**config.mk**
```make
export PLATFORM = ihp-sg13g2
export DESIGN_NAME = mem_read_cmd_engine_flat
export DESIGN_NICKNAME = d
export VERILOG_FILES = /design/src/rtl/mem_read_cmd_engine_if.sv /design/src/rtl/mem_read_cmd_engine.sv /design/src/flat_wrapper.sv
export SDC_FILE = /design/constraint.sdc
export NUM_CORES = 1
export LEC_CHECK = 0
export ABC_AREA = 1
export BUFFER_PORTS_ARGS = -buffer_cell sg13g2_buf_4
export CAP_MARGIN = 25
export CORE_AREA = 24 24 403 406
export CTS_CLUSTER_SIZE = 4
export DETAILED_ROUTE_END_ITERATION = 7
export DIE_AREA = 0 0 427 430
export GPL_ROUTABILITY_DRIVEN = 0
export PLACE_DENSITY = 0.46
export SETUP_SLACK_MARGIN = 0.15
export SLEW_MARGIN = 25
export SYNTH_ARGS = -nofsm -noshare
export SYNTH_HDL_FRONTEND = slang
export SYNTH_SLANG_ARGS = --single-unit
```
**constraint.sdc**
```tcl
create_clock -name clk -period 7.8 [get_ports clk]
set_clock_uncertainty 0.05 [all_clocks]
set_input_delay 1.17 -clock clk [delete_from_list [all_inputs] [get_ports clk]]
set_output_delay 1.17 -clock clk [all_outputs]
set_load 0.05 [all_outputs]
```
**src/rtl/mem_read_cmd_engine_if.sv**
```systemverilog
// Bundles the command, AXI4 read, result stream and status channels of the read engine.
// The master modport is the engine's view; slave is the view of everything around it.
interface mem_read_cmd_engine_if #(
  parameter int ADDR_WIDTH = 34,
  parameter int DATA_WIDTH = 512
);
  logic                    cmd_valid;
  logic                    cmd_ready;
  logic [63:0]             cmd_address;
  logic [31:0]             cmd_length;

  logic                    m_axi_arvalid;
  logic                    m_axi_arready;
  logic [ADDR_WIDTH-1:0]   m_axi_araddr;
  logic [7:0]              m_axi_arlen;
  logic [2:0]              m_axi_arsize;
  logic [1:0]              m_axi_arburst;
  logic [5:0]              m_axi_arid;

  logic                    m_axi_rvalid;
  logic                    m_axi_rready;
  logic [DATA_WIDTH-1:0]   m_axi_rdata;
  logic [1:0]              m_axi_rresp;
  logic                    m_axi_rlast;

  logic                    m_axis_valid;
  logic                    m_axis_ready;
  logic [DATA_WIDTH-1:0]   m_axis_data;
  logic [DATA_WIDTH/8-1:0] m_axis_keep;
  logic                    m_axis_last;

  logic                    sts_valid;
  logic                    sts_ready;
  logic [7:0]              sts_data;

  modport master (
    input  cmd_valid, cmd_address, cmd_length,
    output cmd_ready,
    output m_axi_arvalid, m_axi_araddr, m_axi_arlen, m_axi_arsize, m_axi_arburst, m_axi_arid,
    input  m_axi_arready,
    input  m_axi_rvalid, m_axi_rdata, m_axi_rresp, m_axi_rlast,
    output m_axi_rready,
    output m_axis_valid, m_axis_data, m_axis_keep, m_axis_last,
    input  m_axis_ready,
    output sts_valid, sts_data,
    input  sts_ready
  );

  modport slave (
    output cmd_valid, cmd_address, cmd_length,
    input  cmd_ready,
    input  m_axi_arvalid, m_axi_araddr, m_axi_arlen, m_axi_arsize, m_axi_arburst, m_axi_arid,
    output m_axi_arready,
    output m_axi_rvalid, m_axi_rdata, m_axi_rresp, m_axi_rlast,
    input  m_axi_rready,
    input  m_axis_valid, m_axis_data, m_axis_keep, m_axis_last,
    output m_axis_ready,
    input  sts_valid, sts_data,
    output sts_ready
  );
endinterface

```
**src/rtl/mem_read_cmd_engine.sv**
```systemverilog
// Splits one byte-granular read command into 4 KB-safe AXI4 INCR bursts and forwards
// the returned beats unbuffered as a keep/last-qualified stream, then reports status.
module mem_read_cmd_engine #(
  parameter int ADDR_WIDTH      = 34,
  parameter int DATA_WIDTH      = 512,
  parameter int MAX_BEATS       = 64,
  parameter int MAX_OUTSTANDING = 8
) (
  input logic                   clk,
  input logic                   rst,
  mem_read_cmd_engine_if.master bus
);
  localparam int KEEP_W = DATA_WIDTH / 8;
  localparam int OUT_W  = $clog2(MAX_OUTSTANDING + 1);

  localparam logic [1:0] S_IDLE   = 2'd0;
  localparam logic [1:0] S_CHECK  = 2'd1;
  localparam logic [1:0] S_RUN    = 2'd2;
  localparam logic [1:0] S_STATUS = 2'd3;

  logic [1:0]            state_q, state_d;
  logic [ADDR_WIDTH-1:0] cmd_addr_q;
  logic [31:0]           len_q;
  logic [26:0]           total_q;
  logic [26:0]           remaining_q;
  logic [26:0]           beat_cnt_q;
  logic [ADDR_WIDTH-1:0] next_addr_q;
  logic [ADDR_WIDTH-1:0] araddr_q;
  logic [7:0]            arlen_q;
  logic                  arvalid_q;
  logic [OUT_W-1:0]      outst_q, outst_d;
  logic                  bad_q;
  logic                  err_q;

  logic                  in_run;
  logic                  ar_hs, r_hs, rlast_hs, final_beat, last_hs;
  logic                  cmd_bad, can_issue;
  logic [26:0]           total_calc;
  logic [ADDR_WIDTH-1:0] burst_addr;
  logic [26:0]           burst_rem;
  logic [6:0]            to_boundary;
  logic [6:0]            burst_beats;
  logic [KEEP_W-1:0]     tail_keep;
  logic                  unused_addr_bits;

  assign unused_addr_bits = ^bus.cmd_address[63:ADDR_WIDTH];

  assign in_run     = (state_q == S_RUN);
  assign ar_hs      = arvalid_q && bus.m_axi_arready;
  assign r_hs       = in_run && bus.m_axi_rvalid && bus.m_axis_ready;
  assign rlast_hs   = r_hs && bus.m_axi_rlast;
  assign final_beat = (beat_cnt_q == total_q - 27'd1);
  assign last_hs    = r_hs && final_beat;

  assign cmd_bad    = (len_q == 32'd0) || (cmd_addr_q[5:0] != 6'd0);
  assign total_calc = {1'b0, len_q[31:6]} + {26'd0, |len_q[5:0]};

  // The first burst is sized while still in CHECK so arvalid can rise on the RUN entry cycle.
  assign burst_addr  = (state_q == S_CHECK) ? cmd_addr_q : next_addr_q;
  assign burst_rem   = (state_q == S_CHECK) ? total_calc : remaining_q;
  assign to_boundary = 7'd64 - {1'b0, burst_addr[11:6]};

  // NOTE: every always_comb output gets a default first so no path can infer a latch.
  always_comb begin
    burst_beats = to_boundary;
    if (7'(MAX_BEATS) < burst_beats) burst_beats = 7'(MAX_BEATS);
    if (burst_rem < {20'd0, burst_beats}) burst_beats = burst_rem[6:0];
  end

  always_comb begin
    outst_d = outst_q;
    if (ar_hs && !rlast_hs)      outst_d = outst_q + OUT_W'(1);
    else if (!ar_hs && rlast_hs) outst_d = outst_q - OUT_W'(1);
  end

  // A new burst may be loaded in the same cycle the previous one is accepted.
  assign can_issue = (remaining_q != 27'd0) && (!arvalid_q || ar_hs) &&
                     (outst_d < OUT_W'(MAX_OUTSTANDING));

  always_comb begin
    state_d = state_q;
    case (state_q)
      S_IDLE:   if (bus.cmd_valid) state_d = S_CHECK;
      S_CHECK:  state_d = cmd_bad ? S_STATUS : S_RUN;
      S_RUN:    if (last_hs) state_d = S_STATUS;
      S_STATUS: if (bus.sts_ready) state_d = S_IDLE;
      default:  state_d = S_IDLE;
    endcase
  end

  // NOTE: sequential state uses non-blocking assignments only, so every register samples pre-edge values.
  always_ff @(posedge clk or posedge rst) begin
    if (rst) begin
      state_q     <= S_IDLE;
      cmd_addr_q  <= '0;
      len_q       <= '0;
      total_q     <= '0;
      remaining_q <= '0;
      beat_cnt_q  <= '0;
      next_addr_q <= '0;
      araddr_q    <= '0;
      arlen_q     <= '0;
      arvalid_q   <= 1'b0;
      outst_q     <= '0;
      bad_q       <= 1'b0;
      err_q       <= 1'b0;
    end else begin
      state_q <= state_d;
      outst_q <= outst_d;
      case (state_q)
        S_IDLE: begin
          if (bus.cmd_valid) begin
            cmd_addr_q <= bus.cmd_address[ADDR_WIDTH-1:0];
            len_q      <= bus.cmd_length;
            beat_cnt_q <= '0;
            bad_q      <= 1'b0;
            err_q      <= 1'b0;
          end
        end
        S_CHECK: begin
          bad_q   <= cmd_bad;
          total_q <= total_calc;
          if (!cmd_bad) begin
            arvalid_q   <= 1'b1;
            araddr_q    <= burst_addr;
            arlen_q     <= {1'b0, burst_beats - 7'd1};
            next_addr_q <= burst_addr + ADDR_WIDTH'({burst_beats, 6'd0});
            remaining_q <= burst_rem - {20'd0, burst_beats};
          end
        end
        S_RUN: begin
          if (can_issue) begin
            arvalid_q   <= 1'b1;
            araddr_q    <= burst_addr;
            arlen_q     <= {1'b0, burst_beats - 7'd1};
            next_addr_q <= burst_addr + ADDR_WIDTH'({burst_beats, 6'd0});
            remaining_q <= burst_rem - {20'd0, burst_beats};
          end else if (ar_hs) begin
            arvalid_q <= 1'b0;
          end
          if (r_hs) beat_cnt_q <= beat_cnt_q + 27'd1;
          if (r_hs && bus.m_axi_rresp != 2'b00) err_q <= 1'b1;
        end
        default: ;
      endcase
    end
  end

  assign tail_keep = ({{(KEEP_W-1){1'b0}}, 1'b1} << len_q[5:0]) - KEEP_W'(1);

  assign bus.cmd_ready     = (state_q == S_IDLE) && !rst;
  assign bus.m_axi_arvalid = arvalid_q;
  assign bus.m_axi_araddr  = araddr_q;
  assign bus.m_axi_arlen   = arlen_q;
  assign bus.m_axi_arsize  = 3'd6;
  assign bus.m_axi_arburst = 2'b01;
  assign bus.m_axi_arid    = 6'd0;

  assign bus.m_axi_rready  = in_run && bus.m_axis_ready;
  assign bus.m_axis_valid  = in_run && bus.m_axi_rvalid;
  assign bus.m_axis_data   = bus.m_axi_rdata;
  assign bus.m_axis_keep   = (final_beat && len_q[5:0] != 6'd0) ? tail_keep : '1;
  assign bus.m_axis_last   = in_run && final_beat;

  assign bus.sts_valid     = (state_q == S_STATUS);
  assign bus.sts_data      = (state_q == S_STATUS) ? {5'd0, err_q, bad_q, 1'b1} : 8'd0;
endmodule

```
**src/flat_wrapper.sv**
```systemverilog
// flat-port wrapper written by rule: the top's interface ports become plain ports
module mem_read_cmd_engine_flat 
#(
  parameter int ADDR_WIDTH      = 34,
  parameter int DATA_WIDTH      = 512,
  parameter int MAX_BEATS       = 64,
  parameter int MAX_OUTSTANDING = 8
)
  (clk, rst, bus_cmd_valid, bus_cmd_address, bus_cmd_length, bus_cmd_ready, bus_m_axi_arvalid, bus_m_axi_araddr, bus_m_axi_arlen, bus_m_axi_arsize, bus_m_axi_arburst, bus_m_axi_arid, bus_m_axi_arready, bus_m_axi_rvalid, bus_m_axi_rdata, bus_m_axi_rresp, bus_m_axi_rlast, bus_m_axi_rready, bus_m_axis_valid, bus_m_axis_data, bus_m_axis_keep, bus_m_axis_last, bus_m_axis_ready, bus_sts_valid, bus_sts_data, bus_sts_ready);
  mem_read_cmd_engine_if #(.ADDR_WIDTH(ADDR_WIDTH), .DATA_WIDTH(DATA_WIDTH)) bus_i ();
  input logic clk;
  input logic rst;
  input wire logic [$bits(bus_i.cmd_valid)-1:0] bus_cmd_valid;
  input wire logic [$bits(bus_i.cmd_address)-1:0] bus_cmd_address;
  input wire logic [$bits(bus_i.cmd_length)-1:0] bus_cmd_length;
  output wire logic [$bits(bus_i.cmd_ready)-1:0] bus_cmd_ready;
  output wire logic [$bits(bus_i.m_axi_arvalid)-1:0] bus_m_axi_arvalid;
  output wire logic [$bits(bus_i.m_axi_araddr)-1:0] bus_m_axi_araddr;
  output wire logic [$bits(bus_i.m_axi_arlen)-1:0] bus_m_axi_arlen;
  output wire logic [$bits(bus_i.m_axi_arsize)-1:0] bus_m_axi_arsize;
  output wire logic [$bits(bus_i.m_axi_arburst)-1:0] bus_m_axi_arburst;
  output wire logic [$bits(bus_i.m_axi_arid)-1:0] bus_m_axi_arid;
  input wire logic [$bits(bus_i.m_axi_arready)-1:0] bus_m_axi_arready;
  input wire logic [$bits(bus_i.m_axi_rvalid)-1:0] bus_m_axi_rvalid;
  input wire logic [$bits(bus_i.m_axi_rdata)-1:0] bus_m_axi_rdata;
  input wire logic [$bits(bus_i.m_axi_rresp)-1:0] bus_m_axi_rresp;
  input wire logic [$bits(bus_i.m_axi_rlast)-1:0] bus_m_axi_rlast;
  output wire logic [$bits(bus_i.m_axi_rready)-1:0] bus_m_axi_rready;
  output wire logic [$bits(bus_i.m_axis_valid)-1:0] bus_m_axis_valid;
  output wire logic [$bits(bus_i.m_axis_data)-1:0] bus_m_axis_data;
  output wire logic [$bits(bus_i.m_axis_keep)-1:0] bus_m_axis_keep;
  output wire logic [$bits(bus_i.m_axis_last)-1:0] bus_m_axis_last;
  input wire logic [$bits(bus_i.m_axis_ready)-1:0] bus_m_axis_ready;
  output wire logic [$bits(bus_i.sts_valid)-1:0] bus_sts_valid;
  output wire logic [$bits(bus_i.sts_data)-1:0] bus_sts_data;
  input wire logic [$bits(bus_i.sts_ready)-1:0] bus_sts_ready;
  assign bus_i.cmd_valid = bus_cmd_valid;
  assign bus_i.cmd_address = bus_cmd_address;
  assign bus_i.cmd_length = bus_cmd_length;
  assign bus_cmd_ready = bus_i.cmd_ready;
  assign bus_m_axi_arvalid = bus_i.m_axi_arvalid;
  assign bus_m_axi_araddr = bus_i.m_axi_araddr;
  assign bus_m_axi_arlen = bus_i.m_axi_arlen;
  assign bus_m_axi_arsize = bus_i.m_axi_arsize;
  assign bus_m_axi_arburst = bus_i.m_axi_arburst;
  assign bus_m_axi_arid = bus_i.m_axi_arid;
  assign bus_i.m_axi_arready = bus_m_axi_arready;
  assign bus_i.m_axi_rvalid = bus_m_axi_rvalid;
  assign bus_i.m_axi_rdata = bus_m_axi_rdata;
  assign bus_i.m_axi_rresp = bus_m_axi_rresp;
  assign bus_i.m_axi_rlast = bus_m_axi_rlast;
  assign bus_m_axi_rready = bus_i.m_axi_rready;
  assign bus_m_axis_valid = bus_i.m_axis_valid;
  assign bus_m_axis_data = bus_i.m_axis_data;
  assign bus_m_axis_keep = bus_i.m_axis_keep;
  assign bus_m_axis_last = bus_i.m_axis_last;
  assign bus_i.m_axis_ready = bus_m_axis_ready;
  assign bus_sts_valid = bus_i.sts_valid;
  assign bus_sts_data = bus_i.sts_data;
  assign bus_i.sts_ready = bus_sts_ready;
  mem_read_cmd_engine #(.ADDR_WIDTH(ADDR_WIDTH), .DATA_WIDTH(DATA_WIDTH), .MAX_BEATS(MAX_BEATS), .MAX_OUTSTANDING(MAX_OUTSTANDING)) u_core (.clk(clk), .rst(rst), .bus(bus_i));
endmodule
```
==> results.toml, run 1 <==
[die]
taps = 0
design.core.area_sq_mm = 0.1432
die_x_microns = 427
fp.dieH_microns = 430
die_area_sq_mm = 0.1836
rows = 100
start_util = 0.1934
io_pins = 1261

[setup_path]
path_max_fanout = 4
max_stage_delay_ns = 0.25
cp-start-kind = "flip-flop"
cp.arrival_ns = 5.55
end_kind = "output pin"
critPathKind = "reg -> out"
cpMaxStageDelayCell = "nor2b_1"
reg2reg_depth = 34
cp.required_ns = 6.58
path_common_cell = "nor2_1"

[timing]
maxSlewViolCount = 0
worst_slack_ns = 1.027
hold_violations = 0
drv_fanout = 1
setup_viol = 0
holdWs_ns = 0.2234
tightest_slew_ns = 0.6008
slew-limit-headroom = 0.7604
finalCritPeriodShare = 0.8684
grt_setup_unrepaired = "no"
tns_ns = 0
period_needed_ns = 6.773
timing.fmax_mhz = 147.6

[routing]
first_iter_violations = 492
first_pass_iters = 5
viasPerCell = 6.186
drc = 0
ant_nets = 0
vias = 12849
routed_wl_mm = 108.8
wl_per_cell_microns = 52.38

[power_and_ir_drop]
p_per_area_mw_per_mm2 = 210.2
p_total_uw = 6437
ir_drop_mv = 4.196
p_leak_uw = 7.190

[logic_synthesis]
synth_cell_type_count = 34
yosysTopAreaCellShare = 0.3982
synth_area_sq_mm = 0.02768
yosysSeqAreaShare = 0.3982
synth_flop_cell = "dfrbpq_1"
avgSynthCellArea_sq_um = 12.15
netlist_instances = 2279
ys_top_cells_by_area = "dfrbpq_1 40%, buf_1 16%, nor2_1 6.9%, nand2_1 6.1%, a21oi_1 6.0%"
yosysTopAreaCell = "dfrbpq_1"
synth_warnings = 1
ys_ff_latch = 225

[cells_and_area]
final_layout_size_suffix_gt1_frac = 0.1416
area_growth_pct = 10.63
nets = 2688
final_util = 0.2139
n_fill_cell = 10207
diodes = 0

[clock_network]
clockBufferDepth = 3
cts_root_buffer = "buf_16"
cts_buffers = 74
cts_setup_buffers = 0
path_clk_slew_ns = 0.02
cts_hold_buf = 0
cts_resized = 0
cts_tree = "done"
cts_num_sinks = 225
clock_latency_ns = 0.32
h-tree-depth = 4

[placement]
port_buffers = 188
dp_hpwl_mm = 94.90
place_worst_setup_slack_ns = 1.355

[global_route]
grt_overflow = 0
grt_max_degree = 17
antenna_found_initial = 0
track_usage = 0.07505
grt_first_pass_wirelength_mm = 141.5
grt_pass1_vias = 13751

[run_status]
failed_checks = "fanout limit"
status = "complete, but fails checks"

[min_path]
hold_path_class = "reg -> reg"
hold_depth = 1

[run]
maxCapViolations = 0
==> report_power, final <==
group          switching, uW  internal, uW
clock                    527          1500
combinational           1280           734
sequential               202          2180
total                   2010          4420
==> area by class of cell <==
class	count	area, sq um	share of cell area
inverters	257	1403	0.04580
clock inverters	2	12.70	0.0004148
tie cells	18	130.6	0.004266
repair buffers	309	3607	0.1178
clock buffers	81	3674	0.1200
flip-flops and latches	225	11020	0.3600
multi-input cells	1185	10770	0.3518
==> cell usage in the layout (no fill, tap or decap), drive strengths merged, types with 18 or more instances in the layout <==
master  count
nor2      270
a21oi     184
nand2     237
nor3       55
nor4       18
nand2b     32
a21o       40
inv       259
xnor2      55
o21ai     103
a22oi      18
buf       390
nor2b      31
mux2       21
dfrbpq    225
nand3      75
nand4      22
==> critical path, delay by kind of cell, from the launching register on <==
| kind | cells | cell delay [ns] |
|---|---|---|
| AO/OA/AOI/OAI | 8 | 1.18 |
| XOR/XNOR | 2 | 0.20 |
| buffers and inverters | 10 | 0.67 |
| flip-flops | 1 | 0.19 |
| AND/OR/NAND/NOR | 27 | 2.97 |
==> registers in the layout, summed over array words and instances (netlist names), 2 cells and up <==
| name | flops |
|---|---|
| u_core.beat_cnt_q | 27 |
| u_core.bus.m_axi_araddr | 34 |
| u_core.bus.m_axi_arlen | 7 |
| u_core.cmd_addr_q | 34 |
| u_core.len_q | 32 |
| u_core.next_addr_q | 28 |
| u_core.outst_q | 4 |
| u_core.remaining_q | 27 |
| u_core.state_q | 2 |
| u_core.total_q | 27 |
==> cell families after synthesis <==
group | after synthesis | synth area share
flip-flops | 225 | 0.3982
multiplexers | 21 | 0.01377
buffers and inverters | 867 | 0.2121
AND/OR/NAND/NOR | 751 | 0.2202
XOR/XNOR | 63 | 0.03304
other | 2 | 0.0005244
AO/OA/AOI/OAI | 350 | 0.1221
==> layer usage <==
metal	GRT usage	routed length, microns
Metal5	0.01628	6437
Metal4	0.01501	5036
Metal3	0.1408	56470
Metal2	0.1253	40850
==> Yosys cell counts, types with 5 or more instances <==
cell type	instances
nand3_1	75
a22oi_1	18
xor2_1	8
nor2b_1	29
nand2_1	232
nor2_1	263
nor3_1	47
buf_1	606
mux2_1	21
nor4_1	18
a221oi_1	5
inv_1	255
o21ai_1	103
nand2_2	5
nand4_1	22
xnor2_1	55
dfrbpq_1	225
nor3_2	8
a21oi_1	184
a21o_1	40
nor2_2	7
nand2b_1	32
==> stage by stage <==
stage | cell area (sq um) | instances
final | 30620 | 2077
after global routing | 30620 | 2077
after CTS | 30620 | 2077
after detailed placement | 26930 | 1994
after global placement | 26930 | 1994
after floorplan | 27800 | 2295
==> final timing paths <==
check	slack, ns	startpoint	endpoint
max reg2reg	1.84	u_core.len_q[1]$_DFFE_PP0P_	u_core.next_addr_q[33]$_DFFE_PP0P_
max	1.03	u_core.total_q[0]$_DFFE_PP0P_	bus_m_axis_keep[62]
min in group asynchronous	1.16	rst	u_core.len_q[21]$_DFFE_PP0P_
min reg2reg	0.22	u_core.bus.m_axi_araddr[2]$_DFFE_PP0P_	u_core.bus.m_axi_araddr[2]$_DFFE_PP0P_
min	0.22	u_core.bus.m_axi_araddr[2]$_DFFE_PP0P_	u_core.bus.m_axi_araddr[2]$_DFFE_PP0P_
max in group asynchronous	5.02	rst	u_core.cmd_addr_q[21]$_DFFE_PP0P_
(Power assumes the default switching activity.)
==> run 2, diff against run 1 <==
--- a/config.mk
+++ b/config.mk
@@ -5,15 +5,13 @@
 export SDC_FILE = /design/constraint.sdc
 export NUM_CORES = 1
 export LEC_CHECK = 0
-export ABC_AREA = 1
 export BUFFER_PORTS_ARGS = -buffer_cell sg13g2_buf_4
 export CAP_MARGIN = 25
-export CORE_AREA = 24 24 403 406
+export CORE_AREA = 24 24 402 405
 export CTS_CLUSTER_SIZE = 4
 export DETAILED_ROUTE_END_ITERATION = 7
-export DIE_AREA = 0 0 427 430
+export DIE_AREA = 0 0 426 429
 export GPL_ROUTABILITY_DRIVEN = 0
-export PLACE_DENSITY = 0.46
 export SETUP_SLACK_MARGIN = 0.15
 export SLEW_MARGIN = 25
 export SYNTH_ARGS = -nofsm -noshare
==> run 2 against run 1 <==
- the flow still finishes with violations (fanout limit)
- area after synthesis rose by 11%
- worst setup slack improved by 1.8 ns
- power down 26%
- clock power about the same
- critical path depth shrank 32
- sequential power decreased by 24%
- design area grew 5.8%
- via count is 6.9% higher
- die area decreased by 0.47%
- maximum frequency is 36% higher
- clock-buffer cell count is the same
- critical endpoint is now bus_m_axis_keep[25]
- largest cell class is now multi-input gates
==> results.toml, run 2 <==
[run_status]
status = "complete, but fails checks"
failed_checks = "fanout limit"

[die]
die_x_microns = 426
fp.dieH_microns = 429
taps = 0
design.core.area_sq_mm = 0.1428
die_area_sq_mm = 0.1828
io_pins = 1261
rows = 100
start_util = 0.2160

[run]
maxCapViolations = 0

[setup_path]
cp.arrival_ns = 3.75
critPathKind = "reg -> out"
end_kind = "output pin"
r2r_end = "u_core.next_addr_q[23]$_DFFE_PP0P_"
r2r-start = "u_core.state_q[0]$_DFFE_PP0P_"
crit_chain = "nor4_2, nand4_1, nor4_2, nand4_1, nor3_1, nor2b_2, nor2_1, a22oi_1, nand4_1, nor4_2, and2_1, buf_1, and2_1, o21ai_1, buf_4"
reg2reg_slack_ns = 3.21
max_stage_delay_ns = 0.49
worst-path-buf-inv = 2
crit_family = "simple AND/OR/NAND/NOR gates"
path_max_fanout = 8
reg2reg_depth = 20
cp.required_ns = 6.58
cp-start-kind = "flip-flop"
critPathCapture = "bus_m_axis_keep[25]"
startpoint = "u_core.total_q[0]$_DFFE_PP0P_"
cp.depth = 15
cpMaxStageDelayCell = "nor4_2"

[cells_and_area]
layout_common_cells = "225 x dfrbpq_1, 188 x buf_4, 168 x a21oi_1"
layout_commonest_cell = "dfrbpq_1"
final_layout_size_suffix_gt1_frac = 0.1449
area_growth_pct = 5.012
final_util = 0.2268
diodes = 0
nets = 2647

[timing]
grt_setup_unrepaired = "no"
hold_violations = 0
maxSlewViolCount = 0
tns_ns = 0
setup_viol = 0
drv_fanout = 1
timing.fmax_mhz = 201.1
period_needed_ns = 4.972
tightest_slew_ns = 1.224
finalCritPeriodShare = 0.6374
slew-limit-headroom = 0.5118

[clock_network]
clockBufferDepth = 3
cts_resized = 0
cts_buffers = 74
cts_num_sinks = 225
clock_latency_ns = 0.32
path_clk_slew_ns = 0.02
h-tree-depth = 4
cts_hold_buf = 0
cts_root_buffer = "buf_16"
cts_tree = "done"
cts_setup_buffers = 0

[routing]
wl_per_cell_microns = 45.77
highest_layer = "Metal5"
first_iter_violations = 619
first_pass_iters = 5
drc = 0
vias = 13740
wl_metal4_mm = 2.393
dr_wl_metal3_mm = 50.25
ant_nets = 0
wl_metal2_mm = 37.75
routed_wl_mm = 93.18
viasPerCell = 6.749

[logic_synthesis]
synth_warnings = 1
synth_flop_cell = "dfrbpq_1"
synth_cell_type_count = 40
avgSynthCellArea_sq_um = 13.07
netlist_instances = 2359
yosysSeqAreaShare = 0.3574
yosysTopAreaCell = "dfrbpq_1"
synth_area_sq_mm = 0.03084
ys_ff_latch = 225
yosysTopAreaCellShare = 0.3574
ys_top_cells_by_count = "683 x buf_1, 225 x dfrbpq_1, 168 x a21oi_1"
yosysMostFrequentCell = "buf_1"
ys_top_cells_by_area = "dfrbpq_1 36%, buf_1 16%, mux2_1 5.2%, a21oi_1 4.9%, o21ai_1 4.4%"

[min_path]
hold_path_class = "reg -> reg"

[placement]
port_buffers = 188
dp_hpwl_mm = 78.51

[global_route]
grt_pass1_vias = 14460
grt_first_pass_wirelength_mm = 127.5
track_usage = 0.06464
antenna_found_initial = 0
grt_overflow = 0
grt_max_degree = 17

[power_and_ir_drop]
p_per_area_mw_per_mm2 = 147.1
p_leak_uw = 7.103
ir_drop_mv = 3.908
-- run 2: changes by cell type after synthesis, moves of 24 or more --
cell,change
buf_2,+34
buf_4,+26
nand2_1,-87
a21o_1,-24
o21ai_1,+48
inv_1,-174
and2_1,+54
buf_1,+77
mux2_1,+67
nor2_1,-99
xor2_1,+26
-- run 2: cell type report --
class,instances,area (sq um)
clock buffers,81,3674
clock inverters,2,12.70
fillers,9927,110400
inverters,81,440.9
multi-input cells,1289,13280
flip-flops and latches,225,11020
tie cells,18,130.6
repair buffers,340,3832
-- run 2: metal layers --
| metal | global-route usage | vias to the layer above |
|---|---|---|
| Metal3 | 0.1268 | 347 |
| Metal4 | 0.003586 | 49 |
| Metal1 | - | 6760 |
| Metal5 | 0.006943 | - |
| Metal2 | 0.1191 | 6584 |
-- run 2: power breakdown --
group / switching (uW) / internal (uW)
clock network: 536 / 1500
registers: 73.5 / 1750
logic: 562 / 333
-- run 2: worst min path at each step --
stage                                                      start                                endpoint  slack [ns]  cells after the start
after floorplan               u_core.remaining_q[26]$_DFFE_PP0P_      u_core.remaining_q[26]$_DFFE_PP0P_        0.20                      2
after global placement        u_core.remaining_q[26]$_DFFE_PP0P_      u_core.remaining_q[26]$_DFFE_PP0P_        0.21                      2
after detailed placement      u_core.remaining_q[26]$_DFFE_PP0P_      u_core.remaining_q[26]$_DFFE_PP0P_        0.22                      2
after CTS                     u_core.remaining_q[26]$_DFFE_PP0P_      u_core.remaining_q[26]$_DFFE_PP0P_        0.22                      2
after global routing      u_core.bus.m_axi_araddr[1]$_DFFE_PP0P_  u_core.bus.m_axi_araddr[1]$_DFFE_PP0P_        0.23                      1
final                         u_core.remaining_q[26]$_DFFE_PP0P_      u_core.remaining_q[26]$_DFFE_PP0P_        0.22                      2
-- run 2: worst register-to-register path, stage delays in order, from the launching register on --
cell      delay, ns
dfrbpq_1       0.25
buf_1          0.28
nand2b_1       0.32
buf_1          0.20
buf_1          0.17
buf_1          0.23
buf_1          0.18
or2_1          0.13
nor4_1         0.13
a221oi_1       0.08
nor3_1         0.15
o21ai_1        0.18
or2_1          0.20
nor3_1         0.51
a21oi_1        0.11
nor2_1         0.31
a21oi_1        0.31
buf_1          0.19
buf_1          0.16
and3_1         0.11
nor4_1         0.16
-- run 2: stage by stage --
step           total power (uW)  setup slack, ns  area (sq um)  std cells  hold slack (ns)
6_report                   4764            2.828         32390       2036           0.2192
5_1_grt                    4955            2.389         32390       2036           0.2330
4_1_cts                    4792            2.713         32390       2036           0.2227
3_5_place_dp               2730            3.093         28700       1953           0.2174
3_3_place_gp               2722            3.102         28700       1953           0.2123
2_1_floorplan              2775            2.564         30960       2375           0.1961
-- run 2: kinds of logic after synthesis --
group | Yosys count | share of synthesized area
AOI/OAI and AO/OA | 394 | 0.1251
xor gates and xnor gates | 104 | 0.04895
DFF | 225 | 0.3574
other | 2 | 0.0004706
buffers and inverters | 843 | 0.2117
muxes | 88 | 0.05177
and+or+nand+nor | 703 | 0.2046
==> run 3, diff against run 2 <==
==> constraint.sdc (replaced) <==
create_clock -name clk -period 4.96 [get_ports clk]
set_clock_uncertainty 0.05 [all_clocks]
set_input_delay 0.744 -clock clk [delete_from_list [all_inputs] [get_ports clk]]
set_output_delay 0.744 -clock clk [all_outputs]
set_load 0.05 [all_outputs]
==> run 3 against run 2 <==
- global-route usage hardly changed
- critical endpoint is now bus_m_axis_keep[41]
- worst setup slack got worse by 2.2 ns
- largest cell class unchanged
- power up 57%
- non-clock buffer count grew 6
- die area is the same
- highest routed layer unchanged
- critical path depth increased by 1
- critical path type unchanged
- the run still ends with fanout limit unresolved
- largest power group unchanged
==> results.toml, run 3 (synthesis gave the netlist of run 2 again) <==
[timing]
tns_ns = 0
drv_fanout = 1
slew-limit-headroom = 0.7749
tightest_slew_ns = 0.5644
finalCritPeriodShare = 0.8676
period_needed_ns = 4.303
grt_setup_unrepaired = "no"
timing.fmax_mhz = 232.4
maxSlewViolCount = 0
hold_violations = 0
worst_slack_ns = 0.6567
setup_viol = 0

[global_route]
grt_overflow = 0
track_usage = 0.06476
grt_first_pass_wirelength_mm = 127.4
antenna_found_initial = 0
grt_pass1_vias = 14505
grt_max_degree = 17

[setup_path]
path_max_fanout = 8
cp.required_ns = 4.17
reg2reg_depth = 17
cp-start-kind = "flip-flop"
end_kind = "output pin"
critPathKind = "reg -> out"
cp.arrival_ns = 3.51

[cells_and_area]
layout_common_cells = "225 x dfrbpq_1, 189 x buf_4, 168 x a21oi_1"
area_growth_pct = 5.241
final_layout_size_suffix_gt1_frac = 0.1464
diodes = 0
n_fill_cell = 9879
nets = 2653
layout_commonest_cell = "dfrbpq_1"

[routing]
routed_wl_mm = 93.70
first_pass_iters = 5
drc = 0
wl_per_cell_microns = 45.89
vias = 13861
wl_metal2_mm = 38.29
first_iter_violations = 621
dr_wl_metal3_mm = 49.99
ant_nets = 0
viasPerCell = 6.788
wl_metal4_mm = 2.615

[clock_network]
path_clk_slew_ns = 0.02
cts_root_buffer = "buf_16"
clock_latency_ns = 0.32
cts_tree = "done"
h-tree-depth = 4
cts_hold_buf = 0
cts_num_sinks = 225
cts_buffers = 74
clockBufferDepth = 3

[run_status]
status = "complete, but fails checks"
failed_checks = "fanout limit"

[die]
die_area_sq_mm = 0.1828
die_x_microns = 426
rows = 100
taps = 0
fp.dieH_microns = 429
design.core.area_sq_mm = 0.1428
start_util = 0.2160
io_pins = 1261

[placement]
dp_hpwl_mm = 78.66
place_worst_setup_slack_ns = 0.6958
port_buffers = 188

[power_and_ir_drop]
p_per_area_mw_per_mm2 = 230.7
ir_drop_mv = 3.160
p_leak_uw = 7.106

[run]
maxCapViolations = 0

[min_path]
hold_depth = 1
hold_path_class = "reg -> reg"
run 3: changes by cell type in the layout (fill, tap and decap cells not counted), sizes merged:
cell / delta
buf: +6
run 3: final timing paths:
path                                                        startpoint                                      to  slack, ns
worst max-delay path                     u_core.total_q[0]$_DFFE_PP0P_                     bus_m_axis_keep[41]       0.66
worst min-delay path            u_core.bus.m_axi_araddr[2]$_DFFE_PP0P_  u_core.bus.m_axi_araddr[2]$_DFFE_PP0P_       0.22
worst max register to register           u_core.state_q[0]$_DFFE_PP0P_      u_core.next_addr_q[18]$_DFFE_PP0P_       0.98
worst min register to register  u_core.bus.m_axi_araddr[2]$_DFFE_PP0P_  u_core.bus.m_axi_araddr[2]$_DFFE_PP0P_       0.22
max in group asynchronous                                          rst  u_core.bus.m_axi_araddr[4]$_DFFE_PP0P_       2.99
min in group asynchronous                                          rst           u_core.state_q[1]$_DFFE_PP0P_       0.70
run 3: timing repair:
item | CTS | global route
setup buffers | 0 | 2
endpoints found under the setup margin | 0 | 31
resized for setup | 0 | 0
run 3: cell type report:
type                    count  area, sq um  area share
flip-flops and latches    225        11020      0.3396
tie cells                  18        130.6    0.004025
clock buffers              81         3674      0.1132
clock inverters             2        12.70   0.0003913
repair buffers            346         3903      0.1202
inverters                  81        440.9     0.01358
multi-input cells        1289        13280      0.4090
run 3: worst max-delay path, stage by stage, from the launching register on:
cell	delay [ns]
dfrbpq_1	0.23
nor4_2	0.27
nand4_1	0.34
nor4_2	0.29
nand4_1	0.33
nor3_1	0.22
nor2b_2	0.19
nor2_1	0.05
a22oi_1	0.11
nand4_1	0.14
nor4_2	0.17
buf_8	0.13
and2_1	0.20
buf_1	0.16
buf_1	0.16
nand2b_1	0.09
buf_4	0.12
run 3: routing by layer:
layer,track usage,up-vias,part of all wire
Metal1,-,6777,-
Metal2,0.1207,6647,0.41
Metal3,0.1254,389,0.53
Metal4,0.004225,48,0.028
Metal5,0.007071,-,0.030
run 3: where the power goes:
group	total, uW	switching, uW	internal (uW)
Clock	3220	850	2360
Combinational	1400	872	526
Sequential	2870	116	2750
run 3: metrics by stage:
| stage | std cells | total power [uW] | area [sq um] | util | hold WS, ns |
|---|---|---|---|---|---|
| 2_1_floorplan | 2375 | 4364 | 30960 | - | 0.1961 |
| 3_3_place_gp | 1957 | 4290 | 28740 | 0.2013 | 0.2073 |
| 5_1_grt | 2042 | 7791 | 32460 | 0.2273 | 0.2356 |
| 3_5_place_dp | 1957 | 4299 | 28740 | 0.2013 | 0.2168 |
| 4_1_cts | 2040 | 7543 | 32430 | 0.2271 | 0.2239 |
| 6_report | 2042 | 7488 | 32460 | 0.2273 | 0.2205 |
